<file path="src/rtl/count_pkg.sv">
// Shared types and defaults for the count_sched burst sequencer.
package count_pkg;

  typedef enum logic [1:0] {
    StIdle,
    StRun,
    StDone
  } state_e;

  localparam int unsigned CNT_W_DFLT     = 10;
  localparam int unsigned NWIN_W_DFLT    = 8;
  localparam int unsigned DEFAULT_PERIOD = 1000;
  localparam int unsigned DEFAULT_NWIN   = 1;
  localparam int unsigned MIN_PERIOD     = 2;

endpackage

</file>
<file path="src/rtl/count_mod.sv">
// Mod-period counter with enable and sync clear; period is a runtime input.
module count_mod #(
  parameter int unsigned W = 10
) (
  input  logic         clk,
  input  logic         reset,
  input  logic         en,
  input  logic         clr,
  input  logic [W-1:0] period,
  output logic [W-1:0] count,
  output logic         wrap
);

  logic [W-1:0] count_q, count_d;

  assign wrap  = (count_q == period - W'(1));
  assign count = count_q;

  always_comb begin
    count_d = count_q;
    if (clr) begin
      count_d = '0;
    end else if (en) begin
      count_d = wrap ? '0 : count_q + W'(1);
    end
  end

  always_ff @(posedge clk or posedge reset) begin
    if (reset) begin
      count_q <= '0;
    end else begin
      count_q <= count_d;
    end
  end

endmodule

</file>
<file path="src/rtl/count_sched.sv">
// Burst sequencer: runs nwin prescaled windows on start, emitting tick per window and done at end.
module count_sched
  import count_pkg::*;
#(
  parameter int unsigned CNT_W          = CNT_W_DFLT,
  parameter int unsigned DEFAULT_PERIOD = count_pkg::DEFAULT_PERIOD,
  parameter int unsigned NWIN_W         = NWIN_W_DFLT,
  parameter int unsigned DEFAULT_NWIN   = count_pkg::DEFAULT_NWIN
) (
  input  logic              clk,
  input  logic              reset,
  input  logic              cfg_we,
  input  logic [CNT_W-1:0]  cfg_period,
  input  logic [NWIN_W-1:0] cfg_nwin,
  input  logic              start,
  input  logic              abort,
  output logic              busy,
  output logic              tick,
  output logic [NWIN_W-1:0] win_idx,
  output logic [CNT_W-1:0]  count,
  output logic              done,
  output logic              aborted,
  output logic              cfg_err
);

  state_e            state_q, state_d;
  logic [CNT_W-1:0]  period_q, period_d;
  logic [NWIN_W-1:0] nwin_q, nwin_d;
  logic [NWIN_W-1:0] win_q, win_d;
  logic              aborted_q, cfg_err_q, cfg_err_d;
  logic              wrap, start_fire, abort_fire, last_win, cfg_ok;

  assign start_fire = (state_q == StIdle) && start && !abort;
  assign abort_fire = (state_q == StRun) && abort;
  assign tick       = (state_q == StRun) && wrap && !abort;
  assign last_win   = (win_q == nwin_q - NWIN_W'(1));
  assign cfg_ok     = (cfg_period >= CNT_W'(MIN_PERIOD)) && (cfg_nwin != '0);

  // Clearing on abort as well keeps count at 0 whenever the FSM is outside RUN.
  count_mod #(
    .W(CNT_W)
  ) u_count_mod (
    .clk   (clk),
    .reset (reset),
    .en    (state_q == StRun),
    .clr   (start_fire || abort_fire),
    .period(period_q),
    .count (count),
    .wrap  (wrap)
  );

  always_comb begin
    state_d = state_q;
    unique case (state_q)
      StIdle:  if (start_fire) state_d = StRun;
      StRun: begin
        if (abort) begin
          state_d = StIdle;
        end else if (tick && last_win) begin
          state_d = StDone;
        end
      end
      StDone:  state_d = StIdle;
      default: state_d = StIdle;
    endcase
  end

  always_comb begin
    win_d = win_q;
    if (state_d != StRun) begin
      win_d = '0;
    end else if (tick && !last_win) begin
      win_d = win_q + NWIN_W'(1);
    end
  end

  always_comb begin
    period_d  = period_q;
    nwin_d    = nwin_q;
    cfg_err_d = 1'b0;
    if (cfg_we) begin
      if ((state_q == StIdle) && cfg_ok) begin
        period_d = cfg_period;
        nwin_d   = cfg_nwin;
      end else begin
        cfg_err_d = 1'b1;
      end
    end
  end

  always_ff @(posedge clk or posedge reset) begin
    if (reset) begin
      state_q   <= StIdle;
      period_q  <= CNT_W'(DEFAULT_PERIOD);
      nwin_q    <= NWIN_W'(DEFAULT_NWIN);
      win_q     <= '0;
      aborted_q <= 1'b0;
      cfg_err_q <= 1'b0;
    end else begin
      state_q   <= state_d;
      period_q  <= period_d;
      nwin_q    <= nwin_d;
      win_q     <= win_d;
      aborted_q <= abort_fire;
      cfg_err_q <= cfg_err_d;
    end
  end

  assign busy    = (state_q == StRun);
  assign done    = (state_q == StDone);
  assign win_idx = win_q;
  assign aborted = aborted_q;
  assign cfg_err = cfg_err_q;

endmodule

</file>
<file path="config.mk">
export PLATFORM = asap7
export DESIGN_NAME = count_sched
export DESIGN_NICKNAME = d
export VERILOG_FILES = /design/src/rtl/count_pkg.sv /design/src/rtl/count_mod.sv /design/src/rtl/count_sched.sv
export SDC_FILE = /design/constraint.sdc
export NUM_CORES = 1
export LEC_CHECK = 0
export BUFFER_PORTS_ARGS = -buffer_cell BUFx2_ASAP7_75t_R
export CAP_MARGIN = 25
export CORE_MARGIN = 1
export CORE_UTILIZATION = 62
export CORNER = TC
export DETAILED_ROUTE_END_ITERATION = 16
export PLACE_DENSITY = 0.94
export SLEW_MARGIN = 40
export SYNTH_ARGS = -nofsm -noshare
export SYNTH_HDL_FRONTEND = slang
export SYNTH_SLANG_ARGS = --single-unit
</file>
<file path="constraint.sdc">
# times in ps, capacitances in fF
create_clock -name clk -period 720 [get_ports clk]
set_clock_uncertainty 20 [all_clocks]
set_input_delay 108 -clock clk [delete_from_list [all_inputs] [get_ports clk]]
set_output_delay 108 -clock clk [all_outputs]
set_load 1 [all_outputs]
</file>
After elaboration in Yosys (flattened, before gate mapping)
Index checks and enable logic that the tools add are counted.

Magnitude comparators: 1. Reductions and logical operators: 17. Add/subtract/negate cells: 4. Eq/ne operators: 5. Muxes and demuxes: 11.

Operators with widths (number): 10-bit 2-to-1 mux (3); 8-bit 2-to-1 mux (2); 10-bit by 1-bit adder with 10-bit output (second input constant) (1); 10-bit == test (1); 10-bit by 2-bit greater-or-equal comparator with 1-bit output (second input constant) (1); 10-bit by 1-bit subtractor with 10-bit output (second input constant) (1); 1-bit logical AND (9); 8-bit by 1-bit adder with 8-bit output (second input constant) (1); 8-bit == test (1); 8-bit nonzero test (1); 8-bit by 1-bit subtractor with 8-bit output (second input constant) (1); 2-bit 2-to-1 mux (3); 2-bit case mux with 2 select lines (1); 2-bit nonzero test (2); 2-bit by 1-bit == test with 1-bit output (second input constant) (1); 2-bit == test (second input constant) (1); 1-bit logical NOT (2); 2-bit logical NOT (1); 1-bit 2-to-1 mux (2); 2-bit by 1-bit inequality test with 1-bit output (second input constant) (1); 2-bit AND reduction (1); 1-bit logical OR (1).

Output and inout bits: 23. Bits of input ports: 23. Logic and storage cells: 45. Bits in registers: 40.

Longest topological paths before layout
Gate-level depths: netlist (run 1).

Depth in word-level cells: 10. Depth in mapped cells: 9. Depth with buffers taken out: 8.

Hierarchy
Synthesis (run 1) repeated with hierarchy kept, for this count alone.

Cell total of the unflattened synthesis: 267. Area total of the unflattened synthesis: 37.412 um^2.

Modules (own cells, without submodules): count_sched (area an instance 24.596 um^2, cells an instance 168, seq. area each 11.372 um^2, instances 1); count_mod (area an instance 12.816 um^2, cells an instance 99, seq. area each 3.791 um^2, instances 1).

Worst setup path before layout (run 1)
No wires, ideal clock.

Path kind: reg-to-output. From: reg period_q[0]. To: out tick. Buffers on the path: 0. Arrival time: 250.5 ps. Slack: 341.5 ps. Cell stages (with the launch flop): 6. Required time: 592.0 ps. Path through: DFFASRHQNx1 > AND4x2 > AND3x1 > AND4x1 > AO21x2 > AND5x2.

Word-level cells in the longest chain between the ends: 4.

RTL lines: start: declaration (RTL line count_sched.sv:27) `logic [CNT_W-1:0] period_q, period_d;`; start signal: assignment (RTL line count_sched.sv:94) `period_q <= CNT_W'(DEFAULT_PERIOD);`; start signal: assignment (RTL line count_sched.sv:101) `period_q <= period_d;`; 10-bit by 1-bit subtractor with 10-bit output (RTL line count_mod.sv:16) `assign wrap = (count_q == period - W'(1));`; 10-bit == test (RTL line count_mod.sv:16); 1-bit logical AND (2 in a row) (RTL line count_sched.sv:35) `assign tick = (state_q == StRun) && wrap && !abort;`; end: declaration (RTL line count_sched.sv:18) `output logic tick,`.

Every way passes these cells.

Worst setup path in the final report (run 1)
From: reg period_q[1]. To: out tick.

The elaborated chain is that of the path after synthesis.

==> results.md, run 1 <==
* Run status: finished, final reports clean
* Leakage power summed over all cells at 31.3 nW
* Root buf cell: BUFx2_ASAP7_75t_R
* Proportion of power drawn by the clock network at 25.6%
* Max Root-Sink Buffers at 2
* Proportion of layout cells with a drive suffix above 1 at 34.8%
* Final Total Pwr at 0.000135 W
* Clock network latency to the later pin of the worst-skew pair at 53 ps
* Maximum fanout along the worst path at 7
* Required @ worst endpoint at 592 ps
* WL per Instance at 1.70 um
* Overall global routing resource usage at 9.40%
* Post-synthesis instance area at 37.7 um^2
* Number of violations reported at the end of detailed-routing iteration 0 at 41
* Worst IR drop on VDD at 0.892 mV
* # H-tree levels at 2
* Detailed Routing Iterations Pass 1 at 3
* Clock edge transition at the registers on the reported setup and hold paths at 35 ps
* Highest Clock Rate at 2.03 GHz
* Fill cell instance count of the final layout at 314
* # resized after CTS at 0
* TritonCTS sink count at 40
* DIE WIDTH at 9.80 um
* Total of flip-flops plus latches after synthesis at 40
* Synthesized netlist cell count at 270
* Leading cell types in the layout, fill and taps excluded: 51 x BUFx2_ASAP7_75t_R, 40 x DFFASRHQNx1_ASAP7_75t_R, 40 x TIEHIx1_ASAP7_75t_R
* Core region area at 58.4 um^2
* Post-Route Setup TNS at 0 ps
* Max-slew violation count at 0
* Clock period minus final worst setup slack at 492 ps
* Power per unit of standard cell area at 3010 nW/um^2
* Relative max-transition margin at 57.0%
* Via count of the first global-routing pass at 2537
* Net switching power at 0.0000464 W
* Detail Placement HPWL at 554 um
* Largest net degree at the start of global routing at 41
* Area taken by multi-input logic gates at 20.1 um^2
* # DRC at 0
* CTS hold repair buffers at 0
* Internal Power at 0.0000881 W
* Chip Height at 9.80 um
* Clock tree from TritonCTS: built
* Cts bufs inserted at 5
* Max Cap Viol at 0
* Commonest non-fill, non-tap cell in the layout: BUFx2_ASAP7_75t_R
* Category of the worst setup path launch point: register
* Crit path arrival time at 364 ps
* Setup CP Type: reg2out
* Share of total power in combinational logic at 29.8%
* Final period utilization at 68.3%
* Worst min path class: in2reg
* Sequential fraction of design power at 44.6%
* IO buf count at 45
* Overall die area at 96.0 um^2
* Area growth, synth to finish at 18.7%
* Critical Path Sink Type: output port
* Number of rows in the core area at 28
* Number of library cell types mapped by synthesis at 33
* Setup Buffers After CTS at 0
* Count of antenna diodes in the layout at 0
* Minimum setup slack among reg-to-reg paths at 307 ps
* Switching share of power at 34.5%
* RSZ-0062 raised after global routing: false
* Count of final hold-check violations at 0
* Initial core utilization at 64.6%
* Finish-stage setup viols at 0
* Routed vias/inst at 6.61
* Final #Nets at 379
* GRT overflow at 0
* Register area share after synthesis at 40.2%
* Top-level port count at 46
* Register area at 15.2 um^2
* Sum of routed wire length over all layers at 700 um
* Least-Margin Pin Slew at 138 ps
* Number of warnings issued by yosys at 1
* Avg Inst Size Synth at 0.140 um^2
* Vias after detailed routing at 2722
* Antenna-violating nets left at 0
* Global placer's final weighted congestion at 0.595
* Wire length of the first global-routing pass at 1180 um
[sequential cells by signal, summed over array words and instances (netlist names)]
register	count
nwin_q	8
cfg_err	1
period_q	10
aborted	1
win_idx	8
state_q	2
u_count_mod.count	10
[metal layers]
metal	vias to the layer above	wire, um	GRT usage [%]	share of wire, %
M7	-	0	0	0
M6	0	0	0	0
M5	0	18	2.53	2.6
M4	25	75	3.18	11
M3	199	346	18.6	49
M2	1446	259	21.6	37
M1	1052	-	-	-
[synth_stat cells (all sizes together)]
master,count,area (um^2)
DFFASRHQN,40,15.2
INV,36,1.62
NAND2,25,2.19
OA21,20,2.04
AND3,19,1.66
AO21,18,1.60
XNOR2,15,2.41
OR4,13,1.33
AND2,11,1.02
BUF,9,0.729
OR3,9,0.787
XOR2,9,1.44
NOR2,8,0.700
AND4,6,0.627
AND5,4,0.642
AOI211,4,0.700
OA211,4,0.467
AOI21,3,0.350
OAI21,3,0.350
OR2,3,0.262
OR5,3,0.350
NAND3,2,0.321
NOR3,2,0.321
AOI221,1,0.204
AOI22,1,0.146
OA31,1,0.219
TIEHI,1,0.0437
[metrics by stage]
step / cells / cell area (um^2) / setup WS, ps / hold slack (ps) / util [%]
2_1_floorplan: 309 / 39.4 / 342 / 49.8 / -
3_3_place_gp: 402 / 43.7 / 260 / 55.2 / 74.8
3_5_place_dp: 405 / 44.1 / 296 / 55.3 / 75.5
4_1_cts: 412 / 44.7 / 231 / 49.1 / 76.6
5_1_grt: 412 / 44.7 / 218 / 47.1 / 76.6
6_report: 412 / 44.7 / 228 / 49.7 / 76.6
[worst max-delay path, cell delays in order (launching register included)]
cell	delay [ps]
DFFASRHQNx1_ASAP7_75t_R	92
AND4x2_ASAP7_75t_R	61
AND3x1_ASAP7_75t_R	36
AND4x1_ASAP7_75t_R	39
AO21x2_ASAP7_75t_R	24
AND5x2_ASAP7_75t_R	35
BUFx2_ASAP7_75t_R	21
[final timing paths]
kind | end | depth (start not counted) | from
hold reg to reg | period_q[9] | 2 | period_q[9]
min in group asynchronous | cfg_err | 3 | reset
setup reg to reg | u_count_mod.count[1] | 7 | period_q[1]
hold / removal | aborted | 2 | abort
setup / recovery | tick | 6 | period_q[1]
max in group asynchronous | period_q[3] | 3 | reset
[power groups by stage]
stage          combinational [W]   clock, W  sequential, W
2_1_floorplan          0.0000342          0      0.0000601
3_3_place_gp           0.0000382          0      0.0000614
3_5_place_dp           0.0000397          0      0.0000616
4_1_cts                0.0000399  0.0000344      0.0000600
5_1_grt                0.0000420  0.0000361      0.0000605
6_report               0.0000401  0.0000344      0.0000601
[area by class of cell]
type                            instances  area share, %
Inverter                               36           3.62
Sequential cell                        40           33.9
Clock buffer                            7           1.43
Multi-Input combinational cell        184           45.0
Timing Repair Buffer                   49           8.50
Tie cell                               40           3.91
Tap cell                               56           3.65
[kinds of logic after synthesis]
logic type,after synthesis,share of synthesized area [%]
AND/OR/NAND/NOR,105,27.1
buffers and inverters,45,6.23
XOR/XNOR,24,10.2
other,1,0.116
flip-flops,40,40.2
AO/OA/AOI/OAI,55,16.1
(Power assumes the default switching activity.)
==> run 2: changes to the inputs <==
--- a/config.mk
+++ b/config.mk
@@ -8,10 +8,10 @@
 export BUFFER_PORTS_ARGS = -buffer_cell BUFx2_ASAP7_75t_R
 export CAP_MARGIN = 25
 export CORE_MARGIN = 1
-export CORE_UTILIZATION = 62
+export CORE_UTILIZATION = 57
 export CORNER = TC
 export DETAILED_ROUTE_END_ITERATION = 16
-export PLACE_DENSITY = 0.94
+export PLACE_DENSITY = 0.88
 export SLEW_MARGIN = 40
 export SYNTH_ARGS = -nofsm -noshare
 export SYNTH_HDL_FRONTEND = slang
==> constraint.sdc (replaced) <==
# times in ps, capacitances in fF
create_clock -name clk -period 457 [get_ports clk]
set_clock_uncertainty 20 [all_clocks]
set_input_delay 68.55 -clock clk [delete_from_list [all_inputs] [get_ports clk]]
set_output_delay 68.55 -clock clk [all_outputs]
set_load 1 [all_outputs]
==> run 2 against run 1 <==
Compared with the run above:
- sequential share of layout area down 0.20 points
- die area up 7.0%
- flip-flop and latch count unchanged
- via count up 3.3%
- worst hold slack worse by 39 ps
- core utilization down 5.7 points
- register-to-register slack worse by 250 ps
- wire length down 0.57%
- final cell count up 1.5%
- global-route usage down 0.40 points
- critical path depth unchanged
==> results.md, run 2 (synthesis results as in run 1) <==
* Max Cap Viol at 0
* Detailed-routing wirelength on M2 at 258 um
* Final Total Pwr at 0.000213 W
* Detailed-routed wire length on M3 at 337 um
* Cells after DPL at 409
* Hold path cells at 2
* Least-Margin Pin Slew at 78.6 ps
* Overall global routing resource usage at 9.01%
* Register-to-Register Path Depth at 7
* Detail Placement HPWL at 572 um
* Clock edge transition at the registers on the reported setup and hold paths at 37 ps
* Clock tree from TritonCTS: built
* Run status: finished, final reports clean
* Leading cell types in the layout, fill and taps excluded: 53 x BUFx2_ASAP7_75t_R, 40 x DFFASRHQNx1_ASAP7_75t_R, 40 x TIEHIx1_ASAP7_75t_R
* IO buf count at 45
* Startpoint of the lowest-slack register-to-register path: period_q[1]
* Top-level port count at 46
* Pre-CTS WS at 67.7 ps
* Via count of the first global-routing pass at 2591
* Relative max-transition margin at 75.5%
* Initial core utilization at 59.4%
* # H-tree levels at 2
* Setup CP Type: reg2out
* Leakage power summed over all cells at 31.3 nW
* Minimum setup slack among reg-to-reg paths at 59 ps
* Final #Nets at 382
* Post-Route Setup TNS at 0 ps
* Hold EP: nwin_q[5]
* Root buf cell: BUFx2_ASAP7_75t_R
* Required @ worst endpoint at 368 ps
* Overall die area at 103 um^2
* Maximum fanout along the worst path at 7
* Clock network latency to the later pin of the worst-skew pair at 55 ps
* Cts bufs inserted at 5
* Max Root-Sink Buffers at 2
* Largest net degree at the start of global routing at 20
* Power per unit of standard cell area at 4730 nW/um^2
* Core region area at 63.4 um^2
* Crit path arrival time at 357 ps
* Final period utilization at 97.5%
* Clock period minus final worst setup slack at 445 ps
* Number of violations reported at the end of detailed-routing iteration 0 at 51
* Setup Buffers After CTS at 0
* Non-filler instance count after layout at 418
* DIE WIDTH at 10.1 um
* Critical Path Sink Type: output port
* RSZ-0062 raised after global routing: false
* Wire length on M4 at 82 um
* Commonest non-fill, non-tap cell in the layout: BUFx2_ASAP7_75t_R
* Max-slew violation count at 0
* Chip Height at 10.1 um
* # DRC at 0
* Count of antenna diodes in the layout at 0
* Detailed Routing Iterations Pass 1 at 3
* Category of the worst setup path launch point: register
* Proportion of layout cells with a drive suffix above 1 at 35.6%
* Worst min path class: in2reg
* Antenna-violating nets left at 0
* Worst IR drop on VDD at 1.35 mV
* Routed vias/inst at 6.73
* Capture point of the worst reg-to-reg path: u_count_mod.count[1]
* Finish-stage setup viols at 0
* GRT overflow at 0
* Global placer's final weighted congestion at 0.595
* Fin util at 71.0%
* Vias after detailed routing at 2813
* Highest Clock Rate at 2.25 GHz
* CTS hold repair buffers at 1
* # resized after CTS at 0
* Number of rows in the core area at 29
* Worst-case setup margin in the final layout at 11.6 ps
* Area growth, synth to finish at 19.4%
* TritonCTS sink count at 40
* Wire length of the first global-routing pass at 1180 um
* WL per Instance at 1.67 um
* Start point of the worst hold path: cfg_nwin[5]
* Sum of routed wire length over all layers at 696 um
* Count of final hold-check violations at 0
[run 2: metal layers]
layer	vias up	track usage (%)	part of all wire (%)
M7	-	0	0
M6	0	0	0
M5	0	2.41	2.6
M4	26	3.77	12
M3	179	17.4	48
M2	1549	20.6	37
M1	1059	-	-
[run 2: worst max path at each step]
| stage | startpoint | to | slack, ps | cells past startpoint |
|---|---|---|---|---|
| finish | period_q[1] | tick | 12 | 6 |
| floorplan | period_q[0] | u_count_mod.count[1] | 93 | 8 |
| global route | period_q[1] | tick | 2 | 6 |
| CTS | period_q[1] | tick | 13 | 6 |
| global placement | period_q[1] | u_count_mod.count[1] | 73 | 7 |
| detailed placement | period_q[1] | u_count_mod.count[1] | 68 | 7 |
[run 2: critical path, cell delays in order (launching register included)]
cell and delay, ps:
DFFASRHQNx1_ASAP7_75t_R 90, AND4x2_ASAP7_75t_R 59, AND3x1_ASAP7_75t_R 34, AND4x1_ASAP7_75t_R 39, AO21x2_ASAP7_75t_R 24, AND5x2_ASAP7_75t_R 35, BUFx2_ASAP7_75t_R 21
[run 2: metrics by stage]
step | hold slack (ps) | area (um^2)
after floorplan | 49.8 | 39.4
after global placement | 55.7 | 44.0
after detailed placement | 56.4 | 44.3
after CTS | 10.7 | 45.0
after global routing | 7.03 | 45.0
final | 10.3 | 45.0
[run 2: layout make-up]
type                            count  area, um^2
Clock buffer                        8       0.685
Fill cell                         331        18.4
Inverter                           36        1.62
Multi-Input combinational cell    184        20.1
Sequential cell                    40        15.2
Tap cell                           58        1.69
Tie cell                           40        1.75
Timing Repair Buffer               52        3.97
[run 2: report_power, final]
group          internal [W]  leakage (nW)  switching (W)
logic             0.0000335          24.0      0.0000301
registers         0.0000829          6.57      0.0000113
clock network     0.0000227         0.716      0.0000322
==> run 3: changes to the inputs <==
--- a/config.mk
+++ b/config.mk
@@ -8,11 +8,14 @@
 export BUFFER_PORTS_ARGS = -buffer_cell BUFx2_ASAP7_75t_R
 export CAP_MARGIN = 25
 export CORE_MARGIN = 1
-export CORE_UTILIZATION = 57
+export CORE_UTILIZATION = 40
 export CORNER = TC
 export DETAILED_ROUTE_END_ITERATION = 16
-export PLACE_DENSITY = 0.88
+export GPL_ROUTABILITY_DRIVEN = 1
+export PLACE_DENSITY = 0.68
 export SLEW_MARGIN = 40
 export SYNTH_ARGS = -nofsm -noshare
 export SYNTH_HDL_FRONTEND = slang
+export SYNTH_HIERARCHICAL = 1
+export SYNTH_MINIMUM_KEEP_SIZE = 0
 export SYNTH_SLANG_ARGS = --single-unit
==> run 3 against run 2 <==
Compared with the run above:
- power increased by 13%
- core utilization decreased by 20 points
- first-iteration DRC count decreased by 24%
- final cell count increased by 5.5%
- register-to-register slack got worse by 53 ps
- global-route usage decreased by 2.5 points
- die area increased by 33%
- synthesized area decreased by 0.73%
- worst hold slack got worse by 4.3 ps
- sequential power increased by 3.9%
- sequential share of layout area decreased by 1.2 points
==> results.md, run 3 <==
* Root buf cell: BUFx2_ASAP7_75t_R
* Prevailing post-synth register cell: DFFASRHQNx1_ASAP7_75t_R
* GRT overflow at 0
* Detail Placement HPWL at 546 um
* Via count of the first global-routing pass at 2487
* Area growth, synth to finish at 24.7%
* WL per Instance at 1.58 um
* Leakage power summed over all cells at 34.0 nW
* IO buf count at 45
* Routed vias/inst at 6.09
* Count of final hold-check violations at 0
* Power per unit of standard cell area at 5160 nW/um^2
* Post-synthesis instance area at 37.4 um^2
* Cts bufs inserted at 5
* Category of the worst setup path launch point: register
* Clock edge transition at the registers on the reported setup and hold paths at 39 ps
* Initial core utilization at 41.2%
* Crit path arrival time at 366 ps
* Avg Inst Size Synth at 0.140 um^2
* Relative max-transition margin at 48.6%
* Leading cell types in the layout, fill and taps excluded: 50 x BUFx2_ASAP7_75t_R, 40 x DFFASRHQNx1_ASAP7_75t_R, 40 x TIEHIx1_ASAP7_75t_R
* Sum of routed wire length over all layers at 696 um
* Clock network latency to the later pin of the worst-skew pair at 56 ps
* Worst min path class: in2reg
* Most frequently used cell type in the post-synthesis netlist: INVx1_ASAP7_75t_R
* TritonCTS sink count at 40
* Area contributors post-synth: DFFASRHQNx1_ASAP7_75t_R 41%, XNOR2x2_ASAP7_75t_R 7.7%, OA21x2_ASAP7_75t_R 5.7%
* Number of warnings issued by yosys at 33
* Vias after detailed routing at 2687
* Finish-stage setup viols at 0
* Least-Margin Pin Slew at 164 ps
* # H-tree levels at 2
* Top-level port count at 46
* RSZ-0062 raised after global routing: true
* Final period utilization at 99.5%
* Required @ worst endpoint at 368 ps
* Overall die area at 136 um^2
* Synthesized netlist cell count at 267
* Core region area at 90.8 um^2
* Number of violations reported at the end of detailed-routing iteration 0 at 39
* Final #Nets at 393
* Number of library cell types mapped by synthesis at 32
* Largest net degree at the start of global routing at 37
* Count of antenna diodes in the layout at 0
* Most common library cells after synthesis: 42 x INVx1_ASAP7_75t_R, 40 x DFFASRHQNx1_ASAP7_75t_R, 23 x NAND2x1_ASAP7_75t_R, 21 x OA21x2_ASAP7_75t_R, 18 x XNOR2x2_ASAP7_75t_R
* Worst hold slack at 5.92 ps
* Highest Clock Rate at 2.20 GHz
* Proportion of layout cells with a drive suffix above 1 at 40.4%
* Max-slew violation count at 0
* DIE WIDTH at 11.7 um
* Setup CP Type: reg2out
* Minimum setup slack among reg-to-reg paths at 7 ps
* Post-Route Setup TNS at 0 ps
* Post-synth ARST share at 100%
* Wire length of the first global-routing pass at 1150 um
* Detailed Routing Iterations Pass 1 at 4
* Clock period minus final worst setup slack at 455 ps
* Number of rows in the core area at 35
* Share of Yosys cell area claimed by the top area cell type at 40.5%
* Clock tree from TritonCTS: built
* Run status: finished, final reports clean
* Maximum fanout along the worst path at 4
* Worst IR drop on VDD at 1.76 mV
* Max Cap Viol at 0
* Global placer's final weighted congestion at 0.543
* Antenna-violating nets left at 0
* # DRC at 0
* Total of flip-flops plus latches after synthesis at 40
* Max Root-Sink Buffers at 2
* Chip Height at 11.7 um
* Register area share after synthesis at 40.5%
* Critical Path Sink Type: output port
* Dominant cell type by area after synthesis: DFFASRHQNx1_ASAP7_75t_R
* Overall global routing resource usage at 6.46%
* Commonest non-fill, non-tap cell in the layout: BUFx2_ASAP7_75t_R
run 3: layout make-up:
class,count,area [um^2]
fill,525,44.2
multi-input combinational,176,19.9
sequential,40,15.2
timing repair buffer,65,5.18
tap,70,2.04
inverter,42,1.88
tie,40,1.75
clock buffer,6,0.539
clock inverter,2,0.175
run 3: final timing paths:
path | cells after the start | endpoint | start
worst min-delay path | 3 | cfg_err | cfg_we
worst min register to register | 1 | u_count_mod/count[7] | u_count_mod/count[7]
min in group asynchronous | 3 | period_q[0] | reset
worst max-delay path | 8 | tick | period_q[2]
max in group asynchronous | 5 | aborted | reset
worst max register to register | 11 | win_idx[7] | period_q[2]
run 3: metal layers:
metal	routed length, um	up-vias	global-route usage, %	part of all wire (%)
M1	-	1066	-	-
M2	288	1468	15.6	41
M3	326	122	11.9	47
M4	54	31	2.22	7.8
M5	26	0	2.02	3.7
M6	0	0	0	0
M7	0	-	0	0
run 3: cells by family (layout without fill, tap and decap cells):
| logic type | count (synthesis) | in the layout | synth area share, % |
|---|---|---|---|
| xor+xnor | 25 | 25 | 10.8 |
| other cells | 2 | 40 | 0.234 |
| compound gates | 65 | 65 | 19.7 |
| simple gates | 86 | 86 | 22.3 |
| buf+inv | 49 | 115 | 6.47 |
| flops | 40 | 40 | 40.5 |
run 3: critical path, stage by stage, from the launching register on:
cell and delay [ps]:
DFFASRHQNx1_ASAP7_75t_R 72, INVx2_ASAP7_75t_R 11, OR5x1_ASAP7_75t_R 57, OR3x1_ASAP7_75t_R 35
XNOR2x2_ASAP7_75t_R 30, AND3x4_ASAP7_75t_R 25, AND2x4_ASAP7_75t_R 19, AND4x2_ASAP7_75t_R 42
BUFx6f_ASAP7_75t_R 20
run 3: what timing repair did:
| action | in CTS | in global routing |
|---|---|---|
| endpoints found under the setup margin | 1 | 4 |
| hold buffers | 0 | 1 |
| pin swaps | 7 | 6 |
| cloned | 0 | 0 |
| setup buffers | 4 | 1 |
| endpoints found under the hold margin | 0 | 4 |
| gates resized for setup | 2 | 1 |
run 3: power by group:
| part | switching [W] | leakage, nW | internal [W] |
|---|---|---|---|
| Sequential | 0.0000112 | 6.55 | 0.0000867 |
| Clock | 0.0000374 | 0.784 | 0.0000206 |
| Combinational | 0.0000400 | 26.6 | 0.0000447 |
run 3: per-stage QoR:
stage	cells	power [W]	util (%)	setup slack (ps)	instance area, um^2
floorplan	305	0.000166	-	0.214	39.3
global placement	426	0.000182	49.7	9.95	45.2
detailed placement	426	0.000183	49.7	5.96	45.2
CTS	438	0.000240	51.0	-13.1	46.3
global route	441	0.000250	51.4	-11.9	46.7
finish	441	0.000241	51.4	2.47	46.7
